<file path="src/rtl/matrix_scan_sequencer_pkg.sv">
// Shared types and constants for the matrix scan sequencer.
package matrix_scan_sequencer_pkg;

  localparam int IDX_W         = 3;
  localparam int CNT_W         = 8;

  localparam int NCOL_DEF      = 5;
  localparam int NROW_DEF      = 7;
  localparam int BLANK_CYC_DEF = 1;
  localparam int DWELL_CYC_DEF = 4;

  typedef enum logic [1:0] {
    ST_IDLE  = 2'd0,
    ST_BLANK = 2'd1,
    ST_DWELL = 2'd2
  } state_e;

endpackage

</file>
<file path="src/rtl/scan_dwell_timer.sv">
// Phase cycle counter: cleared by load, otherwise counts up; tc flags the
// last cycle of the current phase.
module scan_dwell_timer
  import matrix_scan_sequencer_pkg::*;
(
  input  logic             clk,
  input  logic             rst,
  input  logic             load,
  input  logic [CNT_W-1:0] tc_val,
  output logic             tc
);

  logic [CNT_W-1:0] cnt_q, cnt_d;

  // clear on load, otherwise advance one per cycle
  always_comb begin
    cnt_d = load ? '0 : cnt_q + CNT_W'(1);
  end

  // counter register
  always_ff @(posedge clk) begin
    if (rst) cnt_q <= '0;
    else     cnt_q <= cnt_d;
  end

  assign tc = (cnt_q == tc_val);

endmodule

</file>
<file path="src/rtl/matrix_scan_sequencer.sv">
// Column-first matrix scanner with a blanking phase ahead of each dwell.
//
// state    | meaning
// ---------+------------------------------------------------------------
// ST_IDLE  | parked; position held, outputs blanked
// ST_BLANK | blanking window, BLANK_CYC cycles; position just changed
// ST_DWELL | position displayed for DWELL_CYC cycles, then advance
module matrix_scan_sequencer
  import matrix_scan_sequencer_pkg::*;
#(
  parameter int NCOL      = NCOL_DEF,
  parameter int NROW      = NROW_DEF,
  parameter int BLANK_CYC = BLANK_CYC_DEF,
  parameter int DWELL_CYC = DWELL_CYC_DEF
) (
  input  logic             clk,
  input  logic             rst,
  input  logic             en,
  input  logic             restart,
  output logic [IDX_W-1:0] mdc,
  output logic [IDX_W-1:0] mdl,
  output logic             blank,
  output logic             busy,
  output logic             frame_done
);

  state_e           state_q, state_d;
  logic [IDX_W-1:0] mdc_q, mdc_d;
  logic [IDX_W-1:0] mdl_q, mdl_d;
  logic             frame_done_q, frame_done_d;
  logic             tmr_load;
  logic             tmr_tc;
  logic [CNT_W-1:0] tmr_tc_val;

  // terminal count depends on which phase is running
  always_comb begin
    tmr_tc_val = (state_q == ST_DWELL) ? CNT_W'(DWELL_CYC - 1) : CNT_W'(BLANK_CYC - 1);
  end

  scan_dwell_timer u_timer (
    .clk    (clk),
    .rst    (rst),
    .load   (tmr_load),
    .tc_val (tmr_tc_val),
    .tc     (tmr_tc)
  );

  // next state, position advance and frame pulse; restart overrides last
  always_comb begin
    state_d      = state_q;
    mdc_d        = mdc_q;
    mdl_d        = mdl_q;
    frame_done_d = 1'b0;
    tmr_load     = 1'b0;
    case (state_q)
      ST_IDLE: begin
        tmr_load = 1'b1;
        if (en) state_d = ST_BLANK;
      end
      ST_BLANK: begin
        if (!en) begin
          state_d  = ST_IDLE;
          tmr_load = 1'b1;
        end else if (tmr_tc) begin
          state_d  = ST_DWELL;
          tmr_load = 1'b1;
        end
      end
      ST_DWELL: begin
        if (!en) begin
          state_d  = ST_IDLE;
          tmr_load = 1'b1;
        end else if (tmr_tc) begin
          state_d  = ST_BLANK;
          tmr_load = 1'b1;
          if (mdc_q == IDX_W'(NCOL - 1)) begin
            mdc_d = '0;
            if (mdl_q == IDX_W'(NROW - 1)) begin
              mdl_d        = '0;
              frame_done_d = 1'b1;
            end else begin
              mdl_d = mdl_q + IDX_W'(1);
            end
          end else begin
            mdc_d = mdc_q + IDX_W'(1);
          end
        end
      end
      default: begin
        state_d  = ST_IDLE;
        tmr_load = 1'b1;
      end
    endcase
    if (restart) begin
      mdc_d        = '0;
      mdl_d        = '0;
      frame_done_d = 1'b0;
      tmr_load     = 1'b1;
      state_d      = en ? ST_BLANK : ST_IDLE;
    end
  end

  // state and position registers
  always_ff @(posedge clk) begin
    if (rst) begin
      state_q      <= ST_IDLE;
      mdc_q        <= '0;
      mdl_q        <= '0;
      frame_done_q <= 1'b0;
    end else begin
      state_q      <= state_d;
      mdc_q        <= mdc_d;
      mdl_q        <= mdl_d;
      frame_done_q <= frame_done_d;
    end
  end

  assign mdc        = mdc_q;
  assign mdl        = mdl_q;
  assign blank      = (state_q != ST_DWELL);
  assign busy       = (state_q != ST_IDLE);
  assign frame_done = frame_done_q;

endmodule

</file>
<file path="config.mk">
export PLATFORM = asap7
export DESIGN_NAME = matrix_scan_sequencer
export DESIGN_NICKNAME = d
export VERILOG_FILES = /design/src/rtl/matrix_scan_sequencer_pkg.sv /design/src/rtl/scan_dwell_timer.sv /design/src/rtl/matrix_scan_sequencer.sv
export SDC_FILE = /design/constraint.sdc
export NUM_CORES = 1
export LEC_CHECK = 0
export BUFFER_PORTS_ARGS = -buffer_cell BUFx2_ASAP7_75t_R
export CORE_MARGIN = 1
export CORE_UTILIZATION = 35
export CORNER = TC
export DETAILED_ROUTE_END_ITERATION = 10
export GPL_TIMING_DRIVEN = 1
export MAX_ROUTING_LAYER = M5
export PLACE_DENSITY_LB_ADDON = 0.08
export SYNTH_ARGS = -nofsm -noshare
export SYNTH_HDL_FRONTEND = slang
export SYNTH_HIERARCHICAL = 1
export SYNTH_MINIMUM_KEEP_SIZE = 0
export SYNTH_SLANG_ARGS = --single-unit
export TNS_END_PERCENT = 100
</file>
<file path="constraint.sdc">
# times in ps, capacitances in fF
create_clock -name clk -period 470 [get_ports clk]
set_input_delay 70.5 -clock clk [delete_from_list [all_inputs] [get_ports clk]]
set_output_delay 70.5 -clock clk [all_outputs]
set_load 10 [all_outputs]
</file>
# Word level (Yosys, flattened, before mapping)
# Cells that the tools add are included.
# op_classes
n_addsub	3
eq_ne	9
n_mux	16
bitwise	4
n_reduce_logical	9
# op_table
cell	count
$mux 2	7
$add 8x1->8 const B	1
$eq 8x2->1	1
$ne 4x4->1 const B	2
$add 3x1->3 const B	2
$eq 3x3->1 const B	2
$mux 1	6
$mux 3	2
$pmux 2 s3	1
$reduce_and 3->1	2
$reduce_or 2->1	3
$reduce_or 6->1	1
$not 1->1	4
$reduce_and 4->1	1
$ne 3x3->1 const B	1
$eq 2x1->1 const B	1
$eq 2x2->1 const B	1
$logic_not 2->1	1
$ne 2x2->1 const B	1
$reduce_bool 2->1	1
# totals
regBits	17
input_bits	4
out_inout_bits	9

# Longest topological paths before layout
# Gate-level depths: netlist of run 1.
# depth
depth_word	8
mapped_depth	10

# Modules after synthesis
# The synthesis of run 1 kept the hierarchy.
# by_module_without_submodules
module	n_inst	cells_each	area_each_um2	seq_area_each_um2
matrix_scan_sequencer	1	63	7.348	2.624
scan_dwell_timer	1	40	6.313	2.333

# Least setup slack after synthesis of run 1
# No wires, ideal clock.
# synth_path
kind	register to register
startpoint	register state_q[1]
endpoint	register mdl_q[1] (netlist: mdl[1])
t_arrival_ps	414.9
required_time_ps	463.2
slack_ps	48.3
path_stages_with_launch	11
path_buffers	0
period_less_slack_ps	421.7
cell_sequence	DFFHQNx1 -> INVx1 -> NAND2x1 -> INVx1 -> XOR2x2 -> AND4x1 -> AND5x2 -> INVx1 -> OR4x2 -> OR3x1 -> OA211x2
# synth_between
elab_chain_cells	4
# synth_rtl
element	line_no	text
from (decl)	matrix_scan_sequencer.sv:27	state_e state_q, state_d;
from (signal assigned)	matrix_scan_sequencer.sv:111	state_q <= state_d;
$eq 2x2->1	matrix_scan_sequencer.sv:37	tmr_tc_val = (state_q == ST_DWELL) ? CNT_W'(DWELL_CYC - 1) : CNT_W'(BLANK_CYC - 1);
$mux 2	matrix_scan_sequencer.sv:37	
net tmr_tc_val[0]	matrix_scan_sequencer.sv:33	logic [CNT_W-1:0] tmr_tc_val;
$eq 8x2->1	scan_dwell_timer.sv:26	assign tc = (cnt_q == tc_val);
net tmr_tc	matrix_scan_sequencer.sv:32	logic tmr_tc;
$reduce_and 4->1 (no line)	-	
to (signal assigned)	matrix_scan_sequencer.sv:113	mdl_q <= mdl_d;
to (decl)	matrix_scan_sequencer.sv:29	logic [IDX_W-1:0] mdl_q, mdl_d;
# The timed path passes the listed nets, and every way through them passes these cells.
# A chain may end at the register's enable or synchronous reset.

# Final worst setup path of run 1
# Ends and elaborated chain as after synthesis.

==> results by group, run 1 <==
Setup path
  – Worst path most repeated cell: INVx1
  – R2R depth: 10
  – Worst path top cell family by delay: simple AND/OR/NAND/NOR gates
  – Crit-path max FO: 6
  – Largest stage delay on the critical path: 76 ps
  – R2r startpoint: state_q[1]$_SDFFE_PP0P_
  – Critical path class: flop to flop
  – Crit-path cells: INVx1, NAND2x1, INVx1, XOR2x2, AND4x1, AND5x2, INVx1, OR4x2, OR3x1, OA211x2
  – Critical path arrival: 434 ps
  – Critical path launch point type: flop
  – Worst path bufs/invs: 3
  – Critical R2R Capture: mdl[1]$_SDFFE_PP0P_
  – Critical Path RT: 518 ps
  – Slowest-stage cell, CP: DFFHQNx1
  – Reg-to-reg setup timing slack: 84 ps
  – Critical path endpoint category: flop

STA
  – Final Hold Viols: 0
  – Final setup viols: 0
  – Max_slew headroom: between 70% and 80%
  – Actual slew at the worst max-slew pin: 74.0 ps
  – Ratio of final minimum period to clock period: between 80 and 90%
  – Max Clock Skew: around 4.2 ps
  – Final TNS setup: 0 ps
  – Fmax: 2.59 GHz
  – Minimum clock period after layout: about 390 ps
  – Max Slew Vio Count: 0
  – RSZ-0062 raised after global routing: false

Die
  – Core area: 36.9 µm²
  – Die Span Y: 8.25 µm
  – Rows: 22
  – Initial core utilization: a little under two fifths
  – Die X-Extent: 8.25 µm
  – IO Pins: 13
  – Die area: 68.0 µm²

Clock network
  – Clock slew at reported path FFs: 32 ps
  – Post-CTS setup buffer count: 0
  – H-tree depth: 1
  – CTS tree: built
  – CTS Buffer Depth: 2
  – Clock Sinks: 17
  – Clock latency on the worst-skew pair: 46 ps
  – Root Buffer: BUFx2
  – TritonCTS Buffers: 3
  – Post_cts resized: 0
  – Hold_buf cts: 0

Min path
  – HP Start: restart
  – Endpoint, Worst Hold: state_q[0]$_SDFFE_PP0P_
  – Hold WC Path Type: primary input to flop
  – Worst Hold Depth: 2

Logic synthesis
  – Synthesis Warnings: 33
  – Ys flop type: DFFHQNx1
  – Syn Area/Cell: approximately 0.13 µm²
  – Sequential share of the synthesized area: a little over a third
  – Netlist cell types: 27
  – Mapped Area: 13.7 µm²
  – Yosys reg bits: 17
  – Ys async rst share: 0%
  – Syn Inst Count: 103

Job
  – Max-Cap Viols: 0

Global routing
  – Vias in the first global route: between 800 and 900
  – Gr ovfl total: 0
  – First-pass GRT wire length: between 300 and 400 µm
  – Largest net degree at the start of global routing: 11
  – Overall Global Routing Usage: between 5 and 6%

Drt
  – Vias after detailed routing: between 900 and 1k
  – TritonRoute pass-1 iters: 2
  – Initial DRC count: 6
  – WL/cell: 1.36 µm
  – Remaining antenna violation count: 0
  – DRC viols: 0
  – Drt via density: 5.57
  – Routed wire length: around 230 µm

Place
  – Post-DP HPWL: between 150 and 200 µm
  – GP Congestion: about 0.52
  – # port buffers: 12

Layout
  – Area growth syn-to-layout: 18.4%
  – Fill cells: 192
  – Register area: 4.96 µm²
  – Nets: 127
  – # diodes: 0
  – Share of cells above drive strength 1: 41.0%
  – Footprint of the multi-input gates: 7.76 µm²

Power
  – Total power: 0.0000775 W
  – Pwr per Cell Area: 4800 nW/µm²
  – LEAKAGE: 14.3 nW
  – Worst vdd ir: 1.16 mV

Run status
  – Status: completed
worst max path at each step:
stage,start,to,cells past startpoint
final,state_q[1]$_SDFFE_PP0P_,mdl[1]$_SDFFE_PP0P_,10
after global routing,state_q[1]$_SDFFE_PP0P_,mdl[1]$_SDFFE_PP0P_,10
after floorplan,state_q[1]$_SDFFE_PP0P_,mdl[1]$_SDFFE_PP0P_,10
after detailed placement,state_q[1]$_SDFFE_PP0P_,mdl[1]$_SDFFE_PP0P_,10
after global placement,state_q[1]$_SDFFE_PP0P_,mdl[1]$_SDFFE_PP0P_,10
after CTS,state_q[1]$_SDFFE_PP0P_,mdl[1]$_SDFFE_PP0P_,10
Yosys cell counts, types with 2 or more instances:
master     n  area, µm²
NOR2x1     2      0.175
BUFx6f     2      0.292
OA211x2    5      0.583
OR4x1      2      0.204
OA21x2     3      0.306
NAND2x1    4      0.350
AND3x1    10      0.875
OAI21x1    3      0.350
DFFHQNx1  17       4.96
XOR2x2    10       1.60
AND4x1     2      0.204
AO21x1     6      0.525
OR3x1      6      0.525
AND2x2     8      0.700
INVx1     11      0.481
stage by stage:
step	utilization, %	instances	setup WS (ps)	instance area, µm²	hold slack [ps]
after floorplan	-	108	48.3	13.9	70.2
after global routing	43.8	166	73.3	16.2	55.4
after detailed placement	42.7	162	87.4	15.7	73.0
final	43.8	166	83.8	16.2	57.0
after global placement	42.7	162	93.1	15.7	72.3
after CTS	43.8	166	85.6	16.2	56.4
power breakdown:
group | internal, W | total (W) | switching (W)
registers | 0.0000426 | 0.0000431 | 0.000000479
logic | 0.00000233 | 0.00000482 | 0.00000248
clock network | 0.0000155 | 0.0000296 | 0.0000142
area by class of cell:
cell class	count	area share, %
flip-flops and latches	17	30.7
multi-input cells	70	48.0
well taps	44	7.94
inverters	13	3.79
tie cells	6	1.62
clock buffers	4	2.61
repair buffers	12	5.41
cell usage in the layout, fill, tap and decap left out, types with 3 or more instances in the layout:
cell type / instances
XOR2x2: 10
BUFx2: 15
AND3x1: 10
OR3x1: 6
TIELOx1: 6
OA211x2: 5
OA21x2: 3
INVx1: 11
AO21x1: 6
OAI21x1: 3
AND2x2: 8
NAND2x1: 4
DFFHQNx1: 17
per-layer routing:
metal	routed length, µm	part of all wire, %	GRT usage [%]	up-vias
M1	-	-	-	389
M2	111	49	11.3	492
M3	93	41	7.34	38
M4	15	6.7	2.21	5
M5	4	1.8	1.22	0
M6	0	0	-	0
M7	0	0	-	-
registers in the layout (all words and copies together) (netlist names):
signal / flops
mdc: 3
frame_done: 1
u_timer/cnt_q: 8
mdl: 3
state_q: 2
kinds of logic (layout without fill, tap and decap cells):
logic type      after synthesis  after routing  share of synthesized area (%)
xor+xnor                     11             11                           12.9
compound gates               19             19                           15.4
simple gates                 40             40                           28.5
other cells                   1              6                          0.320
buf+inv                      15             29                           6.62
flops                        17             17                           36.3
Note: power is estimated with default switching activity, not from simulation.
==> run 2, diff against run 1 <==
Settings changed: ABC_AREA from default to 1.
Clock period 470 ps to 400 ps, I/O delays scaled along.
==> run 2 against run 1 <==
Against the previous run:
- non-clock buffer count rose by 1
- area after synthesis up 27%
- via count grew 11%
- cell count grew 25%
- fmax rose by 15%
- design area up 23%
- combinational power rose to 2.7 times the previous value
- largest cell class unchanged
- highest routed layer unchanged
==> results by group, run 2 <==
Min path
  – Hold WC Path Type: primary input to flop

STA
  – RSZ-0062 raised after global routing: false
  – Max Slew Vio Count: 0
  – Final TNS setup: 0 ps
  – Max_slew headroom: 75.0%
  – Hold slack: 25.3 ps
  – Final Hold Viols: 0
  – Minimum clock period after layout: around 340 ps
  – Fmax: about 3.0 GHz
  – Actual slew at the worst max-slew pin: between 80 and 90 ps
  – Final setup viols: 0
  – Max Clock Skew: 3.64 ps
  – Ratio of final minimum period to clock period: 84.1%

Die
  – Initial core utilization: 36.9%
  – Die Span Y: 9.04 µm
  – Die X-Extent: 9.04 µm
  – Rows: 25
  – Core area: 47.0 µm²
  – IO Pins: 13
  – Die area: between 80 and 90 µm²

Logic synthesis
  – Yosys top cell by area: DFFHQNx1
  – Yosys reg bits: 17
  – Mapped Area: about 17 µm²
  – Top-count cell post-synth: NOR2x1
  – Synth top area share: 28.6%
  – Syn Area/Cell: roughly 0.13 µm²
  – Ys flop type: DFFHQNx1
  – Sequential share of the synthesized area: 28.6%
  – Syn Inst Count: 138
  – Ys async rst share: 0%
  – Most frequent cells after synthesis: 24 x NOR2x1, 17 x DFFHQNx1, 16 x INVx1, 13 x NAND2x1, 10 x XNOR2x2
  – Synthesis Warnings: 33
  – Netlist cell types: 25
  – Top cells by area, synth: DFFHQNx1 29%, NOR2x1 12%, XNOR2x2 9.3%, NAND2x1 6.6%, AOI21x1 6.1%

Setup path
  – Critical path launch point type: flop
  – Crit-path max FO: 5
  – Crit-path cells: NOR2x2, XNOR2x2, NOR2x1, NAND2x1, NOR2x1, NOR2x1, NAND2x2, NOR2x1, INVx2, AO21x1, NOR2x1
  – Critical path arrival: 372 ps
  – Worst path bufs/invs: 1
  – Critical path endpoint category: flop
  – Largest stage delay on the critical path: 84 ps
  – Slowest-stage cell, CP: DFFHQNx1
  – Critical path class: flop to flop
  – Reg-to-reg setup timing slack: 63 ps
  – Worst path top cell family by delay: simple AND/OR/NAND/NOR gates
  – Worst path most repeated cell: NOR2x1
  – Critical Path RT: 435 ps

Layout
  – Nets: 162
  – Footprint of the multi-input gates: 10.9 µm²
  – Area growth syn-to-layout: 14.5%
  – Top reg by flops: u_timer/cnt_q
  – Register area: 4.96 µm²
  – Max reg flops: 8
  – Most common cell after layout, fill and taps aside: NOR2x1
  – Commonest non-fill, non-tap cells in the layout: 24 x NOR2x1, 17 x DFFHQNx1, 16 x INVx1, 16 x BUFx2, 13 x NAND2x1
  – Share of cells above drive strength 1: about 31%
  – # diodes: 0
  – Fill cells: 254

Drt
  – WL M3: 114 µm
  – Drt via density: 4.98
  – Remaining antenna violation count: 0
  – Wl on M2: 105 µm
  – WL/cell: 1.15 µm
  – TritonRoute pass-1 iters: 2
  – Initial DRC count: 2
  – DRC viols: 0
  – Vias after detailed routing: 1030
  – M4 wire length: 10 µm
  – Routed wire length: 238 µm

Clock network
  – CTS Buffer Depth: 2
  – TritonCTS Buffers: 3
  – Clock latency on the worst-skew pair: 45 ps
  – Hold_buf cts: 0
  – Post_cts resized: 0
  – Clock slew at reported path FFs: about 30 ps
  – CTS tree: built
  – Root Buffer: BUFx2
  – H-tree depth: 1
  – Clock Sinks: 17
  – Post-CTS setup buffer count: 0

Run status
  – Status: completed

Global routing
  – Largest net degree at the start of global routing: 10
  – Gr ovfl total: 0
  – Vias in the first global route: 1042
  – First-pass GRT wire length: 428 µm
  – Overall Global Routing Usage: under 10%

Place
  – GP Congestion: between 0.5 and 0.6
  – # port buffers: 12
  – Post-DP HPWL: ~200 µm

Power
  – Worst vdd ir: 1.19 mV
  – LEAKAGE: 16.3 nW
  – Pwr per Cell Area: 4560 nW/µm²

Job
  – Max-Cap Viols: 0
## run 2: stage by stage
stage / utilization (%) / cells / worst slack [ps] / cell area, µm² / power (W)
2_1_floorplan: - / 143 / 76.5 / 17.6 / 0.0000659
3_3_place_gp: 41.6 / 203 / 64.7 / 19.6 / 0.0000665
3_5_place_dp: 41.6 / 203 / 58.8 / 19.6 / 0.0000665
4_1_cts: 42.2 / 207 / 61.0 / 19.8 / 0.0000912
5_1_grt: 42.2 / 207 / 48.5 / 19.8 / 0.0000935
6_report: 42.2 / 207 / 63.5 / 19.8 / 0.0000904
## run 2: per-layer routing
metal / track usage, % / part of all wire, %
M7: - / 0
M6: - / 0
M5: 1.31 / 2.9
M4: 1.82 / 4.2
M3: 7.95 / 48
M2: 9.05 / 44
## run 2: area by class of cell
cell class	instances	area share [%]
sequential	17	25.0
tie	6	1.32
timing repair buffer	13	4.85
multi-input combinational	97	54.9
tap	50	7.35
inverter	20	5.14
clock buffer	4	1.47
## run 2: kinds of logic (layout without fill, tap and decap cells)
family                    after synthesis  in the layout  synth area share, %
AOI/OAI and AO/OA                      26             26                 16.4
buffers and inverters                  23             37                 8.33
DFF                                    17             17                 28.6
other                                   1              6                0.252
and+or+nand+nor                        60             60                 36.2
xor gates and xnor gates               11             11                 10.2
## run 2: path summary, 6_finish.rpt
path	startpoint	to	depth (start not counted)
worst max-delay path	state_q[1]$_SDFFE_PP0P_	u_timer/cnt_q[1]$_SDFF_PP0_	11
worst min-delay path	rst	state_q[1]$_SDFFE_PP0P_	2
worst max register to register	state_q[1]$_SDFFE_PP0P_	u_timer/cnt_q[1]$_SDFF_PP0_	11
worst min register to register	mdc[1]$_SDFFE_PP0P_	mdc[1]$_SDFFE_PP0P_	1
## run 2: power by group
group	internal, W	total, W	switching, W
Combinational	0.00000475	0.0000130	0.00000825
Sequential	0.0000504	0.0000512	0.000000824
Clock	0.0000102	0.0000262	0.0000160
==> run 3, diff against run 2 <==
Clock period 400 ps to 350 ps, I/O delays scaled along.
==> run 3 against run 2 <==
Against the previous run:
- combinational power rose by 14%
- design area rose by 1.1%
- clock skew shrank 0.29 ps
- fmax increased by 1.9%
- largest cell class unchanged
==> results by group, run 3 (synthesis gave the netlist of run 2 again) <==
Run status
  – Status: completed

STA
  – Ratio of final minimum period to clock period: 94.3%
  – Minimum clock period after layout: ~330 ps
  – Hold slack: 15.6 ps
  – Max Slew Vio Count: 0
  – Fmax: 3.03 GHz
  – Final setup viols: 0
  – Final TNS setup: 0 ps
  – Actual slew at the worst max-slew pin: ~80 ps
  – RSZ-0062 raised after global routing: false
  – Max Clock Skew: 3.35 ps
  – Final Hold Viols: 0
  – Max_slew headroom: 75.5%

Die
  – Initial core utilization: 36.9%
  – Die X-Extent: 9.04 µm
  – Rows: 25
  – IO Pins: 13
  – Core area: 47.0 µm²
  – Die Span Y: 9.04 µm
  – Die area: 81.7 µm²

Clock network
  – Hold_buf cts: 0
  – Post_cts resized: 0
  – Clock Sinks: 17
  – Root Buffer: BUFx2
  – CTS Buffer Depth: 2
  – Clock latency on the worst-skew pair: ~46 ps
  – CTS tree: built
  – Post-CTS setup buffer count: 0
  – TritonCTS Buffers: 3
  – Clock slew at reported path FFs: 33 ps
  – H-tree depth: 1

Layout
  – Share of cells above drive strength 1: 31.6%
  – Commonest non-fill, non-tap cells in the layout: 24 x NOR2x1, 17 x DFFHQNx1, 16 x INVx1, 15 x BUFx2, 13 x NAND2x1
  – Nets: 163
  – Area growth syn-to-layout: 15.7%
  – Fill cells: 246
  – Most common cell after layout, fill and taps aside: NOR2x1
  – # diodes: 0
  – Top reg by flops: u_timer/cnt_q
  – Max reg flops: 8

Drt
  – DRC viols: 0
  – Initial DRC count: 7
  – Vias after detailed routing: roughly 1.0k
  – Remaining antenna violation count: 0
  – TritonRoute pass-1 iters: 2
  – Routed wire length: between 200 and 250 µm
  – Drt via density: just under 5
  – WL/cell: around 1.2 µm

Place
  – # port buffers: 12
  – Post-DP HPWL: ~200 µm
  – GP Congestion: 0.538

Setup path
  – Critical path class: flop to flop
  – Critical path arrival: 365 ps
  – Crit-path max FO: 5
  – Critical Path RT: 384 ps
  – Critical path endpoint category: flop
  – Critical path launch point type: flop

Global routing
  – Vias in the first global route: approximately 1.0k
  – Gr ovfl total: 0
  – Largest net degree at the start of global routing: 11
  – First-pass GRT wire length: 423 µm
  – Overall Global Routing Usage: 5.32%

Power
  – Worst vdd ir: 1.20 mV
  – Internal power: about 0.000084 W
  – Sw Ratio: between 20% and 30%
  – Pwr per Cell Area: roughly 5700 nW/µm²
  – Comb pwr share: between 10% and 20%
  – Total power: 0.000114 W
  – Clock share of power: between 30% and 40%
  – LEAKAGE: 16.8 nW
  – NetSw: 0.0000303 W
  – Seq pwr share: 51.2%

Job
  – Max-Cap Viols: 0

Min path
  – Hold WC Path Type: primary input to flop
## run 3: cell count changes in the layout (fill, tap and decap cells not counted), sizes merged
cell,previous run,this run
BUF,17,18
## run 3: layout make-up
cell class                 count  area (µm²)  share of cell area, %
timing repair buffer          14        1.05                   5.23
tap                           50        1.46                   7.27
tie                            6       0.262                   1.31
clock buffer                   4       0.423                   2.11
inverter                      20        1.02                   5.09
sequential                    17        4.96                   24.7
multi-input combinational     97        10.9                   54.3
## run 3: routing by layer
| metal | global-route usage [%] | up-vias | wire, µm |
|---|---|---|---|
| M3 | 8.19 | 26 | 118 |
| M5 | 0.981 | 0 | 5 |
| M7 | - | - | 0 |
| M4 | 1.61 | 11 | 15 |
| M6 | - | 0 | 0 |
| M1 | - | 460 | - |
| M2 | 9.02 | 527 | 100 |
## run 3: through the flow
stage | instance area (µm²) | cells | setup slack, ps | utilization, %
final | 20.1 | 208 | 19.8 | 42.7
after global routing | 20.1 | 208 | 3.32 | 42.7
after CTS | 20.1 | 208 | 17.4 | 42.7
after detailed placement | 19.6 | 204 | 20.1 | 41.8
after global placement | 19.6 | 204 | 21.2 | 41.8
after floorplan | 17.6 | 143 | 26.5 | -
## run 3: final timing paths
path / cells past startpoint / slack, ps / to / from
worst max-delay path: 12 / 20 / u_timer/cnt_q[1]$_SDFF_PP0_ / state_q[0]$_SDFFE_PP0P_
worst min-delay path: 2 / 16 / state_q[1]$_SDFFE_PP0P_ / rst
worst max register to register: 12 / 20 / u_timer/cnt_q[1]$_SDFF_PP0_ / state_q[0]$_SDFFE_PP0P_
worst min register to register: 1 / 70 / mdc[1]$_SDFFE_PP0P_ / mdc[1]$_SDFFE_PP0P_
## run 3: power by group through the flow
stage	Combinational, W	Clock, W	Sequential (W)
2_1_floorplan	0.0000146	0	0.0000606
3_3_place_gp	0.0000148	0	0.0000611
3_5_place_dp	0.0000149	0	0.0000611
4_1_cts	0.0000149	0.0000419	0.0000584
5_1_grt	0.0000155	0.0000437	0.0000584
6_report	0.0000148	0.0000409	0.0000585
## run 3: worst max-delay path, cell delays in order, from the launching register on
cell      delay, ps
DFFHQNx1         78
INVx8            14
NOR2x2           15
XNOR2x2          33
NOR2x1           12
NAND2x1          14
NOR2x1           21
NOR2x1           27
NAND2x2          14
NOR2x1           28
INVx2            22
AO21x1           28
NOR2x1           10
